### config.mk
export PLATFORM = asap7
export DESIGN_NAME = traffic_phase_scheduler_flat
export DESIGN_NICKNAME = d
export VERILOG_FILES = /design/src/rtl/traffic_phase_scheduler_if.sv /design/src/rtl/traffic_phase_scheduler.sv /design/src/flat_wrapper.sv
export SDC_FILE = /design/constraint.sdc
export NUM_CORES = 1
export LEC_CHECK = 0
export BUFFER_PORTS_ARGS = -buffer_cell BUFx2_ASAP7_75t_R
export CORE_ASPECT_RATIO = 1.1
export CORE_MARGIN = 1.5
export CORE_UTILIZATION = 35
export CORNER = TC
export CTS_CLUSTER_SIZE = 25
export DETAILED_ROUTE_END_ITERATION = 8
export PLACE_DENSITY_LB_ADDON = 0.25
export SYNTH_ARGS = -nofsm -noshare
export SYNTH_HDL_FRONTEND = slang
export SYNTH_SLANG_ARGS = --single-unit
### constraint.sdc
# times in ps, capacitances in fF
create_clock -name clk -period 550 [get_ports clk]
set_input_delay 110 -clock clk [delete_from_list [all_inputs] [get_ports clk]]
set_output_delay 110 -clock clk [all_outputs]
set_load 0.5 [all_outputs]
### src/rtl/traffic_phase_scheduler_if.sv
// traffic_phase_scheduler_if
//   Bundles the request inputs and lamp/status outputs of the intersection
//   sequencer.
//   master : request source / status consumer (sensor side, testbench)
//   slave  : the scheduler itself
//   Signals:
//     ns_req, ew_req, ped_req : synchronised demand inputs
//     ns_light, ew_light      : light heads, 100 red / 010 yellow / 001 green
//     walk                    : pedestrian walk lamp
//     phase                   : current state code (debug/status)
//     pending                 : latched requests {ped, ew, ns}
interface traffic_phase_scheduler_if;
  logic       ns_req;
  logic       ew_req;
  logic       ped_req;
  logic [2:0] ns_light;
  logic [2:0] ew_light;
  logic       walk;
  logic [2:0] phase;
  logic [2:0] pending;

  modport master (
    output ns_req, ew_req, ped_req,
    input  ns_light, ew_light, walk, phase, pending
  );

  modport slave (
    input  ns_req, ew_req, ped_req,
    output ns_light, ew_light, walk, phase, pending
  );
endinterface

### src/rtl/traffic_phase_scheduler.sv
// traffic_phase_scheduler
//   Demand-driven intersection sequencer. Round-robin service of NS, EW and
//   an exclusive pedestrian phase, with min/max green, yellow and all-red
//   clearance. All outputs are registered and change with the state.
//   Ports:
//     clk    : system clock, rising edge
//     rst_n  : asynchronous active-low reset
//     io_tps : slave side of traffic_phase_scheduler_if (requests in,
//              lights/walk/phase/pending out)
//
//   state      | meaning
//   -----------+-----------------------------------------------
//   ALL_RED    | clearance, both heads red; grants next phase
//   NS_GREEN   | NS green, rests here when nothing conflicts
//   NS_YELLOW  | NS yellow, then ALL_RED
//   EW_GREEN   | EW green, rests here when nothing conflicts
//   EW_YELLOW  | EW yellow, then ALL_RED
//   PED_WALK   | both heads red, walk lamp on, then ALL_RED
//   6 / 7      | illegal, recover to ALL_RED next cycle
module traffic_phase_scheduler #(
  parameter int TW           = 32,
  parameter int MIN_GREEN    = 50,
  parameter int MAX_GREEN    = 200,
  parameter int YELLOW_TIME  = 10,
  parameter int ALL_RED_TIME = 4,
  parameter int WALK_TIME    = 40
) (
  input  logic                     clk,
  input  logic                     rst_n,
  traffic_phase_scheduler_if.slave io_tps
);

  typedef enum logic [2:0] {
    ALL_RED   = 3'd0,
    NS_GREEN  = 3'd1,
    NS_YELLOW = 3'd2,
    EW_GREEN  = 3'd3,
    EW_YELLOW = 3'd4,
    PED_WALK  = 3'd5
  } state_t;

  localparam logic [1:0] L_NS  = 2'd0;
  localparam logic [1:0] L_EW  = 2'd1;
  localparam logic [1:0] L_PED = 2'd2;

  localparam logic [TW-1:0] C_MIN_M1  = TW'(MIN_GREEN - 1);
  localparam logic [TW-1:0] C_MAX_M1  = TW'(MAX_GREEN - 1);
  localparam logic [TW-1:0] C_YEL_M1  = TW'(YELLOW_TIME - 1);
  localparam logic [TW-1:0] C_AR_M1   = TW'(ALL_RED_TIME - 1);
  localparam logic [TW-1:0] C_WALK_M1 = TW'(WALK_TIME - 1);
  localparam logic [TW-1:0] C_SAT     = {TW{1'b1}};

  // State held as raw bits so the illegal codes 6/7 are representable and
  // the recovery path is real logic rather than unreachable.
  logic [2:0]    r_state;
  logic [TW-1:0] r_timer;
  logic [2:0]    r_pending;
  logic [1:0]    r_last;
  logic [2:0]    r_ns_light;
  logic [2:0]    r_ew_light;
  logic          r_walk;
  logic [2:0]    r_phase;

  logic [2:0]    w_req;
  logic [2:0]    w_pend;
  logic [2:0]    w_clr;
  logic [2:0]    w_next;
  logic [2:0]    w_grant;
  logic [1:0]    w_grant_last;
  logic          w_ns_go;
  logic          w_ew_go;
  logic [2:0]    w_ns_light;
  logic [2:0]    w_ew_light;
  logic          w_walk;

  // Own request is masked while that direction is green, so it cannot
  // re-latch against itself.
  assign w_req  = {io_tps.ped_req,
                   io_tps.ew_req & (r_state != EW_GREEN),
                   io_tps.ns_req & (r_state != NS_GREEN)};
  assign w_pend = r_pending | w_req;

  assign w_ns_go = (r_timer >= C_MIN_M1) && (w_pend[1] || w_pend[2]) &&
                   (!io_tps.ns_req || (r_timer >= C_MAX_M1));
  assign w_ew_go = (r_timer >= C_MIN_M1) && (w_pend[0] || w_pend[2]) &&
                   (!io_tps.ew_req || (r_timer >= C_MAX_M1));

  // Round-robin pick starting after the last served phase; NS green is the
  // rest phase when nothing is pending.
  always_comb begin
    w_grant      = NS_GREEN;
    w_grant_last = L_NS;
    case (r_last)
      L_NS: begin
        if (w_pend[1])      begin w_grant = EW_GREEN; w_grant_last = L_EW;  end
        else if (w_pend[2]) begin w_grant = PED_WALK; w_grant_last = L_PED; end
        else if (w_pend[0]) begin w_grant = NS_GREEN; w_grant_last = L_NS;  end
      end
      L_EW: begin
        if (w_pend[2])      begin w_grant = PED_WALK; w_grant_last = L_PED; end
        else if (w_pend[0]) begin w_grant = NS_GREEN; w_grant_last = L_NS;  end
        else if (w_pend[1]) begin w_grant = EW_GREEN; w_grant_last = L_EW;  end
      end
      default: begin
        if (w_pend[0])      begin w_grant = NS_GREEN; w_grant_last = L_NS;  end
        else if (w_pend[1]) begin w_grant = EW_GREEN; w_grant_last = L_EW;  end
        else if (w_pend[2]) begin w_grant = PED_WALK; w_grant_last = L_PED; end
      end
    endcase
  end

  always_comb begin
    w_next = r_state;
    case (r_state)
      ALL_RED:   if (r_timer == C_AR_M1)   w_next = w_grant;
      NS_GREEN:  if (w_ns_go)              w_next = NS_YELLOW;
      NS_YELLOW: if (r_timer == C_YEL_M1)  w_next = ALL_RED;
      EW_GREEN:  if (w_ew_go)              w_next = EW_YELLOW;
      EW_YELLOW: if (r_timer == C_YEL_M1)  w_next = ALL_RED;
      PED_WALK:  if (r_timer == C_WALK_M1) w_next = ALL_RED;
      default:                             w_next = ALL_RED;
    endcase
  end

  // Clear on the entering edge only; clear beats a same-cycle set.
  assign w_clr = {(w_next == PED_WALK) && (r_state != PED_WALK),
                  (w_next == EW_GREEN) && (r_state != EW_GREEN),
                  (w_next == NS_GREEN) && (r_state != NS_GREEN)};

  // Lamps decoded from the next state so they register alongside it.
  always_comb begin
    w_ns_light = 3'b100;
    w_ew_light = 3'b100;
    w_walk     = 1'b0;
    case (w_next)
      NS_GREEN:  w_ns_light = 3'b001;
      NS_YELLOW: w_ns_light = 3'b010;
      EW_GREEN:  w_ew_light = 3'b001;
      EW_YELLOW: w_ew_light = 3'b010;
      PED_WALK:  w_walk     = 1'b1;
      default:   ;
    endcase
  end

  always_ff @(posedge clk or negedge rst_n) begin
    if (!rst_n) begin
      r_state    <= ALL_RED;
      r_timer    <= '0;
      r_pending  <= 3'b000;
      r_last     <= L_NS;
      r_ns_light <= 3'b100;
      r_ew_light <= 3'b100;
      r_walk     <= 1'b0;
      r_phase    <= ALL_RED;
    end else begin
      r_state <= w_next;
      if (w_next != r_state)
        r_timer <= '0;
      else if (r_timer != C_SAT)
        r_timer <= r_timer + TW'(1);
      r_pending <= w_pend & ~w_clr;
      if ((r_state == ALL_RED) && (w_next != ALL_RED))
        r_last <= w_grant_last;
      r_ns_light <= w_ns_light;
      r_ew_light <= w_ew_light;
      r_walk     <= w_walk;
      r_phase    <= w_next;
    end
  end

  assign io_tps.ns_light = r_ns_light;
  assign io_tps.ew_light = r_ew_light;
  assign io_tps.walk     = r_walk;
  assign io_tps.phase    = r_phase;
  assign io_tps.pending  = r_pending;

endmodule

### src/flat_wrapper.sv
// flat-port wrapper written by rule: the top's interface ports become plain ports
module traffic_phase_scheduler_flat 
#(
  parameter int TW           = 32,
  parameter int MIN_GREEN    = 50,
  parameter int MAX_GREEN    = 200,
  parameter int YELLOW_TIME  = 10,
  parameter int ALL_RED_TIME = 4,
  parameter int WALK_TIME    = 40
)
  (clk, rst_n, io_tps_ns_req, io_tps_ew_req, io_tps_ped_req, io_tps_ns_light, io_tps_ew_light, io_tps_walk, io_tps_phase, io_tps_pending);
  traffic_phase_scheduler_if io_tps_i ();
  input  logic clk;
  input  logic rst_n;
  input wire logic [$bits(io_tps_i.ns_req)-1:0] io_tps_ns_req;
  input wire logic [$bits(io_tps_i.ew_req)-1:0] io_tps_ew_req;
  input wire logic [$bits(io_tps_i.ped_req)-1:0] io_tps_ped_req;
  output wire logic [$bits(io_tps_i.ns_light)-1:0] io_tps_ns_light;
  output wire logic [$bits(io_tps_i.ew_light)-1:0] io_tps_ew_light;
  output wire logic [$bits(io_tps_i.walk)-1:0] io_tps_walk;
  output wire logic [$bits(io_tps_i.phase)-1:0] io_tps_phase;
  output wire logic [$bits(io_tps_i.pending)-1:0] io_tps_pending;
  assign io_tps_i.ns_req = io_tps_ns_req;
  assign io_tps_i.ew_req = io_tps_ew_req;
  assign io_tps_i.ped_req = io_tps_ped_req;
  assign io_tps_ns_light = io_tps_i.ns_light;
  assign io_tps_ew_light = io_tps_i.ew_light;
  assign io_tps_walk = io_tps_i.walk;
  assign io_tps_phase = io_tps_i.phase;
  assign io_tps_pending = io_tps_i.pending;
  traffic_phase_scheduler #(.TW(TW), .MIN_GREEN(MIN_GREEN), .MAX_GREEN(MAX_GREEN), .YELLOW_TIME(YELLOW_TIME), .ALL_RED_TIME(ALL_RED_TIME), .WALK_TIME(WALK_TIME)) u_core (.clk(clk), .rst_n(rst_n), .io_tps(io_tps_i));
endmodule
---- Yosys cells after proc, flatten, opt, wreduce, memory -nomap -nowiden ----
Cells that the tools add are included.
cells by class
  $add $sub $neg .......................... 1
  magnitude comparators ................... 2
  equal/unequal tests ..................... 19
  multiplexer cells ....................... 25
  bitwise logic cells ..................... 5
  reduce and logical (&&, ||, !) cells .... 19
operators with widths
  operator                                                                              count
  32-bit two-way mux                                                                    2
  32-bit by 1-bit adder with 32-bit output, second input constant                       1
  32-bit by 2-bit == test with 1-bit output, second input constant                      1
  32-bit by 4-bit == test with 1-bit output, second input constant                      1
  32-bit by 6-bit == test with 1-bit output, second input constant                      1
  32-bit by 6-bit greater-or-equal comparator with 1-bit output, second input constant  1
  32-bit by 8-bit greater-or-equal comparator with 1-bit output, second input constant  1
  32-bit != test, second input constant                                                 1
  3-bit two-way mux                                                                     10
  3-bit one-hot mux with 2 select lines                                                 3
  3-bit one-hot mux with 5 select lines                                                 1
  3-bit by 2-bit == test with 1-bit output, second input constant                       4
  3-bit == test, second input constant                                                  4
  2-bit two-way mux                                                                     6
  1-bit logical AND                                                                     8
  3-bit by 1-bit == test with 1-bit output, second input constant                       2
  1-bit logical OR                                                                      4
  2-bit one-hot mux with 2 select lines                                                 1
  3-bit AND                                                                             1
  3-bit zero test                                                                       1
  3-bit by 1-bit != test with 1-bit output, second input constant                       1
  3-bit by 2-bit != test with 1-bit output, second input constant                       1
  3-bit != test                                                                         1
  3-bit != test, second input constant                                                  1
  10 further kinds                                                                      13
word-level totals
  flip-flop bits (word level) ............. 47
  input bits .............................. 5
  output and inout bits ................... 13
  word-level logic and storage cells ...... 78

---- Longest topological paths before layout ----
Gate-level depths: netlist (run 1).
  depth in word-level cells ............... 13
  gate-level depth with buffers ........... 10
  depth with buffers taken out ............ 8

---- Least setup slack after synthesis (run 1) ----
OpenSTA, ideal clock, no wires.
  path kind ............................... reg2reg
  start ................................... register u_core.r_timer[0]
  end ..................................... register u_core.r_timer[27]
  library setup time ...................... 19.9 ps
  arrival ................................. 377.8 ps
  required time ........................... 530.1 ps
  path slack .............................. 152.3 ps
  cell stages (with the launch flop) ...... 9
  path buffers ............................ 0
  period minus slack after synthesis ...... 397.7 ps
  path through ............................ DFFASRHQNx1 OR3x1 NOR3x1 OAI21x1 OR5x2 OR3x2 OR3x1 XOR2x2 AND3x2
between the ends
  longest elaborated chain between the ends .. 7
  elaborated cells on any way between the ends .. 23
  those cells by class .................... 1 x add/sub; 2 x order compare; 5 x eq/ne; 8 x mux; 7 x reduce/logical
ends and longest elaborated chain
  what                                                                                                                                                   line                                                            text
  start, declared                                                                                                                                        traffic_phase_scheduler.sv:56                                   logic [TW-1:0] r_timer;
  start signal, assigned                                                                                                                                 traffic_phase_scheduler.sv:160                                  r_timer <= r_timer + TW'(1);
  32-bit by 6-bit greater-or-equal comparator with 1-bit output / 32-bit by 8-bit greater-or-equal comparator with 1-bit output (equally long branches)  n/a
  1-bit logical AND, or another cell as far along                                                                                                        traffic_phase_scheduler.sv:83                                   assign w_ns_go = (r_timer >= C_MIN_M1) && (w_pend[1] || w_pend[2]) &&
  1-bit logical AND, on equally long branches                                                                                                            traffic_phase_scheduler.sv:83, traffic_phase_scheduler.sv:85
  3-bit two-way mux, on equally long branches                                                                                                            traffic_phase_scheduler.sv:116, traffic_phase_scheduler.sv:118
  3-bit one-hot mux with 5 select lines                                                                                                                  traffic_phase_scheduler.sv:114                                  case (r_state)
  3-bit != test                                                                                                                                          traffic_phase_scheduler.sv:157                                  if (w_next != r_state)
  32-bit two-way mux / 2-bit nonzero test (equally long branches)                                                                                        n/a
Several ways; a longest one is shown, not always the timed one. The select of a mux whose other input is x is not followed.
A chain may end at the register's enable or synchronous reset.

---- Worst setup path after layout (run 1) ----
  start ................................... register u_core.r_state[2]
  end ..................................... register u_core.r_timer[10]
between the ends
  longest elaborated chain between the ends .. 11
  elaborated cells on any way between the ends .. 33
  those cells by class .................... 8 x eq/ne; 13 x mux; 3 x bitwise; 9 x reduce/logical
ends and longest elaborated chain
  what                                                             line                            text
  start, declared                                                  traffic_phase_scheduler.sv:55   logic [2:0] r_state;
  start signal, assigned                                           traffic_phase_scheduler.sv:156  r_state <= w_next;
  3-bit by 2-bit != test with 1-bit output                         traffic_phase_scheduler.sv:79   io_tps.ew_req & (r_state != EW_GREEN),
  1-bit AND                                                        traffic_phase_scheduler.sv:79
  3-bit OR                                                         traffic_phase_scheduler.sv:81   assign w_pend = r_pending | w_req;
  2-bit two-way mux                                                traffic_phase_scheduler.sv:102  else if (w_pend[1]) begin w_grant = EW_GREEN; w_grant_last = L_EW; end
  3-bit two-way mux                                                traffic_phase_scheduler.sv:101  else if (w_pend[0]) begin w_grant = NS_GREEN; w_grant_last = L_NS; end
  3-bit two-way mux                                                traffic_phase_scheduler.sv:100  if (w_pend[2]) begin w_grant = PED_WALK; w_grant_last = L_PED; end
  3-bit one-hot mux with 2 select lines                            traffic_phase_scheduler.sv:93   case (r_last)
  3-bit two-way mux                                                traffic_phase_scheduler.sv:115  ALL_RED: if (r_timer == C_AR_M1) w_next = w_grant;
  3-bit one-hot mux with 5 select lines                            traffic_phase_scheduler.sv:114
  3-bit != test (*)                                                traffic_phase_scheduler.sv:157
  32-bit two-way mux / 2-bit nonzero test (equally long branches)  n/a
Mark *: on every way between the ends. The rest lies on a longest branch, timed or not.

==> results of run 1 <==
## layout by cell type (no fill, tap or decap)
| cell type | Yosys | final |
|---|---|---|
| DFFASRHQNx1 | 47 | 47 |
| OR2x2 | 12 | 12 |
| AND5x1 | 3 | 3 |
| NAND2x1 | 18 | 18 |
| OR5x1 | 1 | 1 |
| INVx2 | 2 | 2 |
| OA221x2 | 1 | 1 |
| NAND3x1 | 2 | 2 |
| AOI22x1 | 1 | 1 |
| AO32x1 | 1 | 1 |
| AOI21x1 | 6 | 6 |
| XOR2x2 | 10 | 10 |
| AO22x1 | 1 | 1 |
| BUFx3 | 5 | 1 |
| AND3x2 | 1 | 1 |
| AND3x1 | 28 | 28 |
| OR3x1 | 23 | 23 |
| OR4x1 | 9 | 9 |
| AO21x1 | 10 | 10 |
| XNOR2x2 | 7 | 7 |
| OA211x2 | 1 | 1 |
| NOR3x1 | 2 | 2 |
| BUFx4 | 0 | 5 |
| OA21x2 | 6 | 6 |
| INVx1 | 29 | 29 |
| OAI21x1 | 6 | 6 |
| AND4x2 | 3 | 3 |
| OR3x2 | 1 | 1 |
| OR5x2 | 1 | 1 |
| OR4x2 | 1 | 1 |
| NOR2x1 | 9 | 9 |
| AND4x1 | 21 | 21 |
| BUFx2 | 4 | 18 |
| AOI211x1 | 1 | 1 |
| AND2x2 | 6 | 6 |
| INVx3 | 0 | 2 |
| TIEHIx1 | 1 | 47 |
## final timing paths
path                                                  end  depth (start not counted)         startpoint  slack [ps]
max in group asynchronous       u_core.io_tps.ew_light[2]                          1              rst_n         375
worst max register to register         u_core.r_timer[10]                          8  u_core.r_state[2]         109
worst max-delay path                   u_core.r_timer[10]                          8  u_core.r_state[2]         109
worst min-delay path                     u_core.r_last[1]                          1   u_core.r_last[1]          60
worst min register to register           u_core.r_last[1]                          1   u_core.r_last[1]          60
min in group asynchronous       u_core.io_tps.ew_light[0]                          1              rst_n          90
## cell families after synthesis
logic type                count (synthesis)
other                                     1
and+or+nand+nor                         141
AOI/OAI and AO/OA                        34
xor gates and xnor gates                 17
DFF                                      47
buffers and inverters                    42
## state kept, by name (all words and copies together), names as in the netlist
| register | cells |
|---|---|
| u_core.r_timer | 32 |
| u_core.io_tps.ew_light | 3 |
| u_core.io_tps.pending | 3 |
| u_core.r_state | 3 |
| u_core.r_last | 2 |
| u_core.io_tps.ns_light | 3 |
| u_core.io_tps.walk | 1 |
## area by class of cell
type	count	area, µm²	area share
clock inverter	2	0.1458	0.003197
tie	47	2.056	0.04508
sequential	47	17.82	0.3907
tap	82	2.391	0.05243
clock buffer	6	0.5832	0.01279
timing repair buffer	18	1.327	0.02909
multi-input combinational	192	19.90	0.4364
inverter	31	1.385	0.03037
## worst max-delay path, delay by kind of cell, from the launching register on
kind | cells | cell delay, ps
and+or+nand+nor | 4 | 154
DFF | 1 | 88
xor gates and xnor gates | 1 | 74
AOI/OAI and AO/OA | 2 | 71
buffers and inverters | 1 | 23
## per-stage QoR
step | hold WS [ps] | util
3_3_place_gp | 61.63 | 0.3993
3_5_place_dp | 61.89 | 0.3993
4_1_cts | 60.68 | 0.4058
6_report | 60.04 | 0.4058
2_1_floorplan | 57.37 | -
5_1_grt | 63.08 | 0.4058
## cell usage after synthesis (2+ instances only)
master       count
INVx2            2
NAND2x1         18
XNOR2x2          7
OR2x2           12
XOR2x2          10
AOI21x1          6
OA21x2           6
AND4x2           3
AO21x1          10
AND5x1           3
NOR3x1           2
OAI21x1          6
BUFx3            5
AND4x1          21
OR4x1            9
INVx1           29
NOR2x1           9
DFFASRHQNx1     47
AND3x1          28
BUFx2            4
NAND3x1          2
AND2x2           6
OR3x1           23
## per-layer routing
metal,part of all wire,up-vias,global-route usage
M7,0,-,0
M6,0,0,0
M5,0.014,0,0.01148
M4,0.051,8,0.01164
M3,0.51,114,0.1067
M2,0.42,1594,0.1140
M1,-,1057,-
## power groups by stage
| stage | combinational [mW] | sequential [mW] | clock (mW) |
|---|---|---|---|
| 2_1_floorplan | 0.142 | 0.103 | 0 |
| 3_3_place_gp | 0.154 | 0.109 | 0 |
| 3_5_place_dp | 0.154 | 0.109 | 0 |
| 4_1_cts | 0.155 | 0.107 | 0.0543 |
| 5_1_grt | 0.162 | 0.108 | 0.0568 |
| 6_report | 0.153 | 0.106 | 0.0526 |
==> run_results.csv, run 1 <==
group,metric,value,unit
outcome,status,"completed",
final_layout,layout-drive-gt1-share,0.2274,
routing,postRouteAntennaNets,0,
timing,period_needed,441.0,ps
synth,synth_top_area_frac,0.4439,
power,cellPowerDensity,6850,mW/mm²
placed_design,dp.cells,417,
timing,tightest_slew,214.5,ps
synth,synth_area_leaders,"DFFASRHQNx1 44%, AND3x1 6.1%, AND4x1 5.3%, OR3x1 5.0%, XOR2x2 4.0%",
synth,synth_area,40.14,µm²
floorplanning,rows,41,
power,p_int,0.1692,mW
cts,cts_buffers,5,
grt,track_usage,0.05038,
routing,wl,768,µm
final_layout,final_cell_count_no_fill,425,
timing,fin_crit_sh,0.8019,
timing,timing.final.max_slew_violations,0,
synth,ys_warn_count,1,
placed_design,gp_congestion,0.5330,
routing,wl_per_cell,1.807,µm
floorplanning,die_area,188.0,µm²
worst_setup_path,path_max_fanout,32,
synth,netlist_instances,282,
cts,clock_latency,59,ps
timing,fin_setup_tns,0,ps
min_path,hp-class,"flop to flop",
power,p_clk_frac,0.168,
synth,postSynthAreaPerCell,0.1423,µm²
synth,synth-simple-area-share,0.3331,
worst_setup_path,crit_chain,"INVx2, OR3x1, AO21x1, OR2x2, AO21x1, AND3x1, XNOR2x2, AND4x2",
cts,path_clk_slew,26,ps
placed_design,pre_cts_slack,120.8,ps
power,power.leakage,32.50,nW
power,ir_worst_vdd,0.003492,V
routing,m4WireLength,39,µm
synth,synth-seq-cells,47,
grt,grt_pass1_wl,1248,µm
timing,setup_slack,109.0,ps
worst_setup_path,cp_slowest_cell,"DFFASRHQNx1",
synth,synth_comb_area_leader,"simple AND/OR/NAND/NOR gates",
cts,cts_tree,"built",
cts,cts_setup_buffers,0,
grt,grt-ovfl-total,0,
worst_setup_path,worst_ep_required_time,591,ps
routing,vias,2773,
cts,hold_buffers,0,
timing,rsz0062_at_grt,"no",
worst_setup_path,crit_top_cell,"AO21x1",
synth,synth_area_leader_cell,"DFFASRHQNx1",
power,power_frac_comb,0.491,
timing,slew_headroom,0.3297,
synth,ys_seq_area_frac,0.4439,
cts,cts_resized,0,
floorplanning,floorplan.initialDensity,0.3572,
final_layout,finalInstanceArea,45.61,µm²
routing,vias_per_cell,6.525,
routing,drcViolationCount,0,
cts,h-tree-depth,2,
worst_setup_path,start_kind,"flop",
final_layout,area_delta_synth_final,13.62,%
placed_design,io_buffers,17,
routing,wl_m3,395,µm
cts,clockBufferDepth,2,
power,swShare,0.4585,
timing,max_freq,2267,MHz
floorplanning,die_height,14.23,µm
worst_setup_path,max_stage_delay,88,ps
worst_setup_path,worst_setup_path_end_kind,"flop",
synth,synth-adder-area-share,0,
synth,async_reset_ff_frac,1.000,
placed_design,placed_cell_area,44.88,µm²
power,p_switching,0.1432,mW
routing,wl_m2,321,µm
final_layout,fin_nets,347,
timing,setup_viol,0,
timing,hold_viol,0,
routing,drtIter0Drc,38,
synth,ys.flop_type,"DFFASRHQNx1",
floorplanning,die_w,13.21,µm
routing,dr.pass1.iters,3,
grt,grt_max_degree,48,
placed_design,dp_hpwl,537.8,µm
final_layout,fillers,588,
final_layout,n_antenna_cell,0,
power,p_total,0.3124,mW
floorplanning,io_pins,18,
flow_run,max_cap_violations,0,
cts,cts_sinks,47,
timing,clock_skew,4.437,ps
synth,yosys.cell_types.count,37,
worst_setup_path,worstPathArrival,482,ps
floorplanning,core_area,112.4,µm²
grt,grt_pass1_vias,2593,
cts,root_buffer,"BUFx4",
worst_setup_path,criticalPathCategory,"flop to flop",
synth,synth_xor_area_frac,0.06793,
power,p_seq_frac,0.340,
synth,synth_compound_area_frac,0.09481,
Note: power is estimated with default switching activity, not from simulation.
==> inputs of run 2 (changes only) <==
==> constraint.sdc (replaced) <==
# times in ps, capacitances in fF
create_clock -name clk -period 380 [get_ports clk]
set_input_delay 76 -clock clk [delete_from_list [all_inputs] [get_ports clk]]
set_output_delay 76 -clock clk [all_outputs]
set_load 0.5 [all_outputs]
==> run_results.csv, run 2 (synthesis gave the netlist of run 1 again) <==
group,metric,value,unit
outcome,status,"completed",
cts,cts_buffers,5,
placed_design,io_buffers,17,
routing,drcViolationCount,0,
routing,postRouteAntennaNets,0,
grt,track_usage,0.05342,
placed_design,dp_hpwl,615.7,µm
cts,cts_tree,"built",
floorplanning,io_pins,18,
final_layout,largest_reg_flops,32,
final_layout,top_register,"u_core.r_timer",
worst_setup_path,criticalPathCategory,"flop to flop",
floorplanning,die_height,14.23,µm
worst_setup_path,start_kind,"flop",
routing,wl_m3,424,µm
grt,grt_pass1_vias,2810,
timing,slew_headroom,0.3512,
flow_run,max_cap_violations,0,
power,cellPowerDensity,10070,mW/mm²
cts,clock_latency,59,ps
final_layout,area_delta_synth_final,24.95,%
final_layout,n_antenna_cell,0,
final_layout,final_cell_mix,"47 x DFFASRHQNx1, 47 x TIEHIx1, 45 x BUFx3",
worst_setup_path,worst_ep_required_time,422,ps
grt,grt_pass1_wl,1324,µm
timing,clock_skew,4.282,ps
cts,h-tree-depth,2,
worst_setup_path,worstPathArrival,415,ps
timing,rsz0062_at_grt,"yes",
worst_setup_path,path_max_fanout,4,
timing,setup_viol,0,
routing,m4WireLength,43,µm
cts,path_clk_slew,29,ps
grt,grt-ovfl-total,0,
placed_design,gp_congestion,0.5334,
timing,fin_setup_tns,0,ps
timing,hold_ws,55.89,ps
worst_setup_path,worst_setup_path_end_kind,"flop",
worst_setup_path,cp_slowest_cell,"DFFASRHQNx1",
floorplanning,floorplan.initialDensity,0.3572,
final_layout,fin_nets,395,
routing,dr.pass1.iters,3,
floorplanning,rows,41,
power,power.leakage,42.60,nW
power,ir_worst_vdd,0.004178,V
routing,wl_per_cell,1.685,µm
floorplanning,die_area,188.0,µm²
worst_setup_path,crit_chain,"OR4x1, OR4x1, OR4x1, NAND2x1, OR5x1, NOR2x1, XNOR2x2, AND3x1",
timing,fin_crit_sh,0.9813,
final_layout,layout-drive-gt1-share,0.3299,
routing,wl_m2,316,µm
min_path,hp-class,"primary input to async pin",
floorplanning,die_w,13.21,µm
power,p_total,0.5053,mW
worst_setup_path,crit_top_cell,"OR4x1",
routing,wl,797,µm
final_layout,fillers,605,
worst_setup_path,max_stage_delay,70,ps
timing,hold_viol,0,
cts,clockBufferDepth,2,
grt,grt_max_degree,48,
cts,root_buffer,"BUFx4",
cts,cts_sinks,47,
timing,tightest_slew,207.6,ps
timing,max_freq,2682,MHz
routing,vias_per_cell,6.207,
timing,timing.final.max_slew_violations,0,
routing,vias,2936,
routing,drtIter0Drc,56,
timing,period_needed,372.9,ps
floorplanning,core_area,112.4,µm²
[run 2: cell count changes in the layout (fill, tap and decap cells not counted), moves of 2 or more]
cell,previous run,this run
BUFx3,1,45
BUFx6f,0,4
INVx3,2,0
INVx5,0,2
OR3x1,23,21
OR3x2,1,3
[run 2: metal layers]
metal	global-route usage	share of wire	vias to the layer above
M3	0.1183	0.53	109
M5	0.01324	0.015	0
M1	-	-	1153
M4	0.01309	0.054	14
M2	0.1131	0.40	1660
M7	0	0	-
M6	0	0	0
[run 2: what timing repair did]
action                                  4_1_cts  5_1_grt
pin swaps                                     0        5
endpoints found under the setup margin        3        7
gates resized for setup                       0        2
setup buffers                                 2        3
hold buffers                                  0        0
[run 2: worst paths after layout]
path / startpoint / endpoint / slack [ps] / cells after the start
min in group clk: io_tps_ns_req / u_core.io_tps.pending[0] / 59 / 3
hold / removal: rst_n / u_core.io_tps.ns_light[0] / 56 / 1
max in group asynchronous: rst_n / u_core.io_tps.ew_light[2] / 243 / 1
setup reg to reg: u_core.r_timer[18] / u_core.r_timer[8] / 7 / 8
hold reg to reg: u_core.r_last[0] / u_core.r_last[0] / 60 / 1
setup / recovery: u_core.r_timer[18] / u_core.r_timer[8] / 7 / 8
[run 2: cell type report]
type	count	area [µm²]	area share
clock buffers	5	0.5103	0.01017
well taps	82	2.391	0.04767
repair buffers	66	5.759	0.1148
multi-input cells	192	19.95	0.3977
inverters	31	1.385	0.02762
tie cells	47	2.056	0.04099
flip-flops and latches	47	17.82	0.3552
clock inverters	3	0.2916	0.005814
[run 2: critical path: cells and delay by family, from the launching register on]
kind,cells,cell delay [ps]
DFF,1,70
and+or+nand+nor,7,253
xor gates and xnor gates,1,31
[run 2: power by group]
group | total, mW | leakage (nW) | switching [mW] | internal, mW
clock | 0.0811 | 0.955 | 0.0524 | 0.0287
sequential | 0.145 | 7.07 | 0.0137 | 0.131
combinational | 0.280 | 34.6 | 0.154 | 0.126
total | 0.505 | 42.6 | 0.220 | 0.285
[run 2: through the flow]
stage	setup WS (ps)	instances	area, µm²	utilization
floorplan	-9.653	328	42.17	-
global placement	4.038	460	48.89	0.4350
detailed placement	0.3349	460	48.89	0.4350
CTS	4.154	470	49.86	0.4437
global route	-1.015	473	50.16	0.4463
finish	7.110	473	50.16	0.4463
==> inputs of run 3 (changes only) <==
--- a/config.mk
+++ b/config.mk
@@ -8,11 +8,12 @@
 export BUFFER_PORTS_ARGS = -buffer_cell BUFx2_ASAP7_75t_R
 export CORE_ASPECT_RATIO = 1.1
 export CORE_MARGIN = 1.5
-export CORE_UTILIZATION = 35
+export CORE_UTILIZATION = 55
 export CORNER = TC
 export CTS_CLUSTER_SIZE = 25
 export DETAILED_ROUTE_END_ITERATION = 8
 export PLACE_DENSITY_LB_ADDON = 0.25
+export REMOVE_ABC_BUFFERS = 1
 export SYNTH_ARGS = -nofsm -noshare
 export SYNTH_HDL_FRONTEND = slang
 export SYNTH_SLANG_ARGS = --single-unit
==> run_results.csv, run 3 (synthesis gave the netlist of run 1 again) <==
group,metric,value,unit
grt,grt_max_degree,37,
grt,grt_pass1_vias,2756,
grt,track_usage,0.07124,
final_layout,seq_area,17.82,µm²
worst_setup_path,reg2reg_from,"u_core.r_timer[19]",
worst_setup_path,worst_ep_required_time,427,ps
timing,slew_headroom,0.4969,
grt,grt-ovfl-total,0,
min_path,hp-class,"primary input to async pin",
cts,cts_tree,"built",
final_layout,largest_reg_flops,32,
routing,wl,780,µm
floorplanning,die_w,11.15,µm
cts,cts_buffers,5,
power,p_seq_frac,0.289,
power,p_switching,0.2207,mW
cts,clock_latency,59,ps
routing,vias,3052,
floorplanning,core_area,69.98,µm²
placed_design,dp_hpwl,573.8,µm
routing,drcViolationCount,0,
timing,period_needed,377.3,ps
timing,setup_viol,0,
worst_setup_path,endpoint,"u_core.r_timer[27]",
worst_setup_path,start_kind,"flop",
cts,h-tree-depth,2,
routing,wl_per_cell,1.685,µm
worst_setup_path,worst-r2r-cell-count,10,
cts,cts_sinks,47,
final_layout,top_register,"u_core.r_timer",
final_layout,layout-drive-gt1-share,0.3434,
timing,clock_skew,7.666,ps
worst_setup_path,worstPathArrival,425,ps
final_layout,fin_nets,403,
timing,timing.final.max_slew_violations,0,
floorplanning,die_area,133.3,µm²
final_layout,layout_commonest_cell,"BUFx3",
grt,grt_pass1_wl,1247,µm
final_layout,final_cell_count_no_fill,463,
timing,max_freq,2650,MHz
worst_setup_path,crit_start,"u_core.r_timer[19]",
final_layout,final_cell_mix,"53 x BUFx3, 47 x DFFASRHQNx1, 47 x TIEHIx1",
floorplanning,floorplan.initialDensity,0.5735,
worst_setup_path,criticalPathCategory,"flop to flop",
final_layout,n_antenna_cell,0,
timing,tightest_slew,161.0,ps
cts,clockBufferDepth,2,
floorplanning,die_height,11.96,µm
floorplanning,rows,32,
cts,root_buffer,"BUFx2",
power,swShare,0.4446,
outcome,status,"completed",
worst_setup_path,timing.rr.end,"u_core.r_timer[27]",
worst_setup_path,r2r_slack,3,ps
flow_run,max_cap_violations,0,
routing,drtIter0Drc,55,
placed_design,gp_congestion,0.6106,
worst_setup_path,path_max_fanout,3,
timing,fin_crit_sh,0.9930,
routing,vias_per_cell,6.592,
power,p_int,0.2756,mW
power,power.leakage,43.99,nW
timing,rsz0062_at_grt,"yes",
final_layout,area_delta_synth_final,25.64,%
power,power_frac_comb,0.570,
cts,path_clk_slew,50,ps
floorplanning,io_pins,18,
final_layout,final_util,0.7206,
routing,postRouteAntennaNets,0,
placed_design,dp.cells,439,
power,p_clk_frac,0.141,
timing,hold_viol,0,
routing,dr.pass1.iters,2,
placed_design,io_buffers,17,
worst_setup_path,worst_setup_path_end_kind,"flop",
final_layout,fillers,381,
power,cellPowerDensity,9840,mW/mm²
final_layout,multiInputGateArea,19.95,µm²
power,ir_worst_vdd,0.003489,V
-- run 3: cell types whose count changed in the layout (fill, tap and decap cells not counted), moves of 2 or more --
| cell | delta |
|---|---|
| BUFx4 | -5 |
| BUFx2 | +5 |
| BUFx3 | +8 |
| INVx5 | -2 |
-- run 3: area by class of cell --
class	count	area share
multi-input cells	192	0.3955
flip-flops and latches	47	0.3533
repair buffers	74	0.1292
tie cells	47	0.04076
well taps	64	0.03700
inverters	31	0.02746
clock inverters	3	0.009540
clock buffers	5	0.007228
-- run 3: layer usage --
metal  wire [µm]  global-route usage  part of all wire  vias to the layer above
M1             -                   -                 -                     1169
M2           277              0.1595              0.36                     1679
M3           409              0.1542              0.52                      186
M4            78             0.01542              0.10                       18
M5            14             0.01494             0.018                        0
M6             0                   0                 0                        0
M7             0                   0                 0                        -
-- run 3: how the worst min path moves through the flow --
stage / startpoint / endpoint / depth (start not counted)
floorplan: rst_n / u_core.io_tps.ew_light[2] / 0
global placement: u_core.r_last[1] / u_core.r_last[1] / 1
detailed placement: u_core.r_last[0] / u_core.r_last[0] / 1
CTS: rst_n / u_core.r_timer[15] / 1
global route: rst_n / u_core.r_timer[15] / 1
finish: rst_n / u_core.r_timer[15] / 1
-- run 3: power groups by stage --
stage	clock network, mW	logic (mW)	registers (mW)
final	0.0701	0.283	0.143
after global routing	0.0748	0.296	0.145
after CTS	0.0705	0.267	0.143
after detailed placement	0	0.266	0.148
after global placement	0	0.263	0.147
after floorplan	0	0.172	0.154
-- run 3: repair_timing --
action | CTS | global route
pin swaps | 1 | 12
setup buffers | 2 | 13
endpoints found under the setup margin | 3 | 32
hold buffers | 0 | 0
resized for setup | 0 | 5
cloned | 0 | 1
-- run 3: through the flow --
stage                     power [mW]  instance area, µm²  hold WS, ps  setup TNS, ps  setup WS (ps)
after floorplan               0.3260               41.16        49.33          -1056         -46.68
after global placement        0.4096               48.03        59.92              0          7.556
after detailed placement      0.4139               48.03        60.83              0          1.398
after CTS                     0.4810               49.11        41.67        -0.9554        -0.9554
after global routing          0.5151               50.43        41.48         -30.64         -7.016
final                         0.4963               50.43        38.32              0          2.651
-- run 3: worst max-delay path, cell delays in order, from the launching register on --
cell         delay [ps]
DFFASRHQNx1          75
BUFx3                25
OR3x1                18
OR4x1                28
BUFx6f               22
OAI21x1              13
OR5x2                51
OR3x2                36
OR3x1                34
XOR2x2               35
AND3x2               27
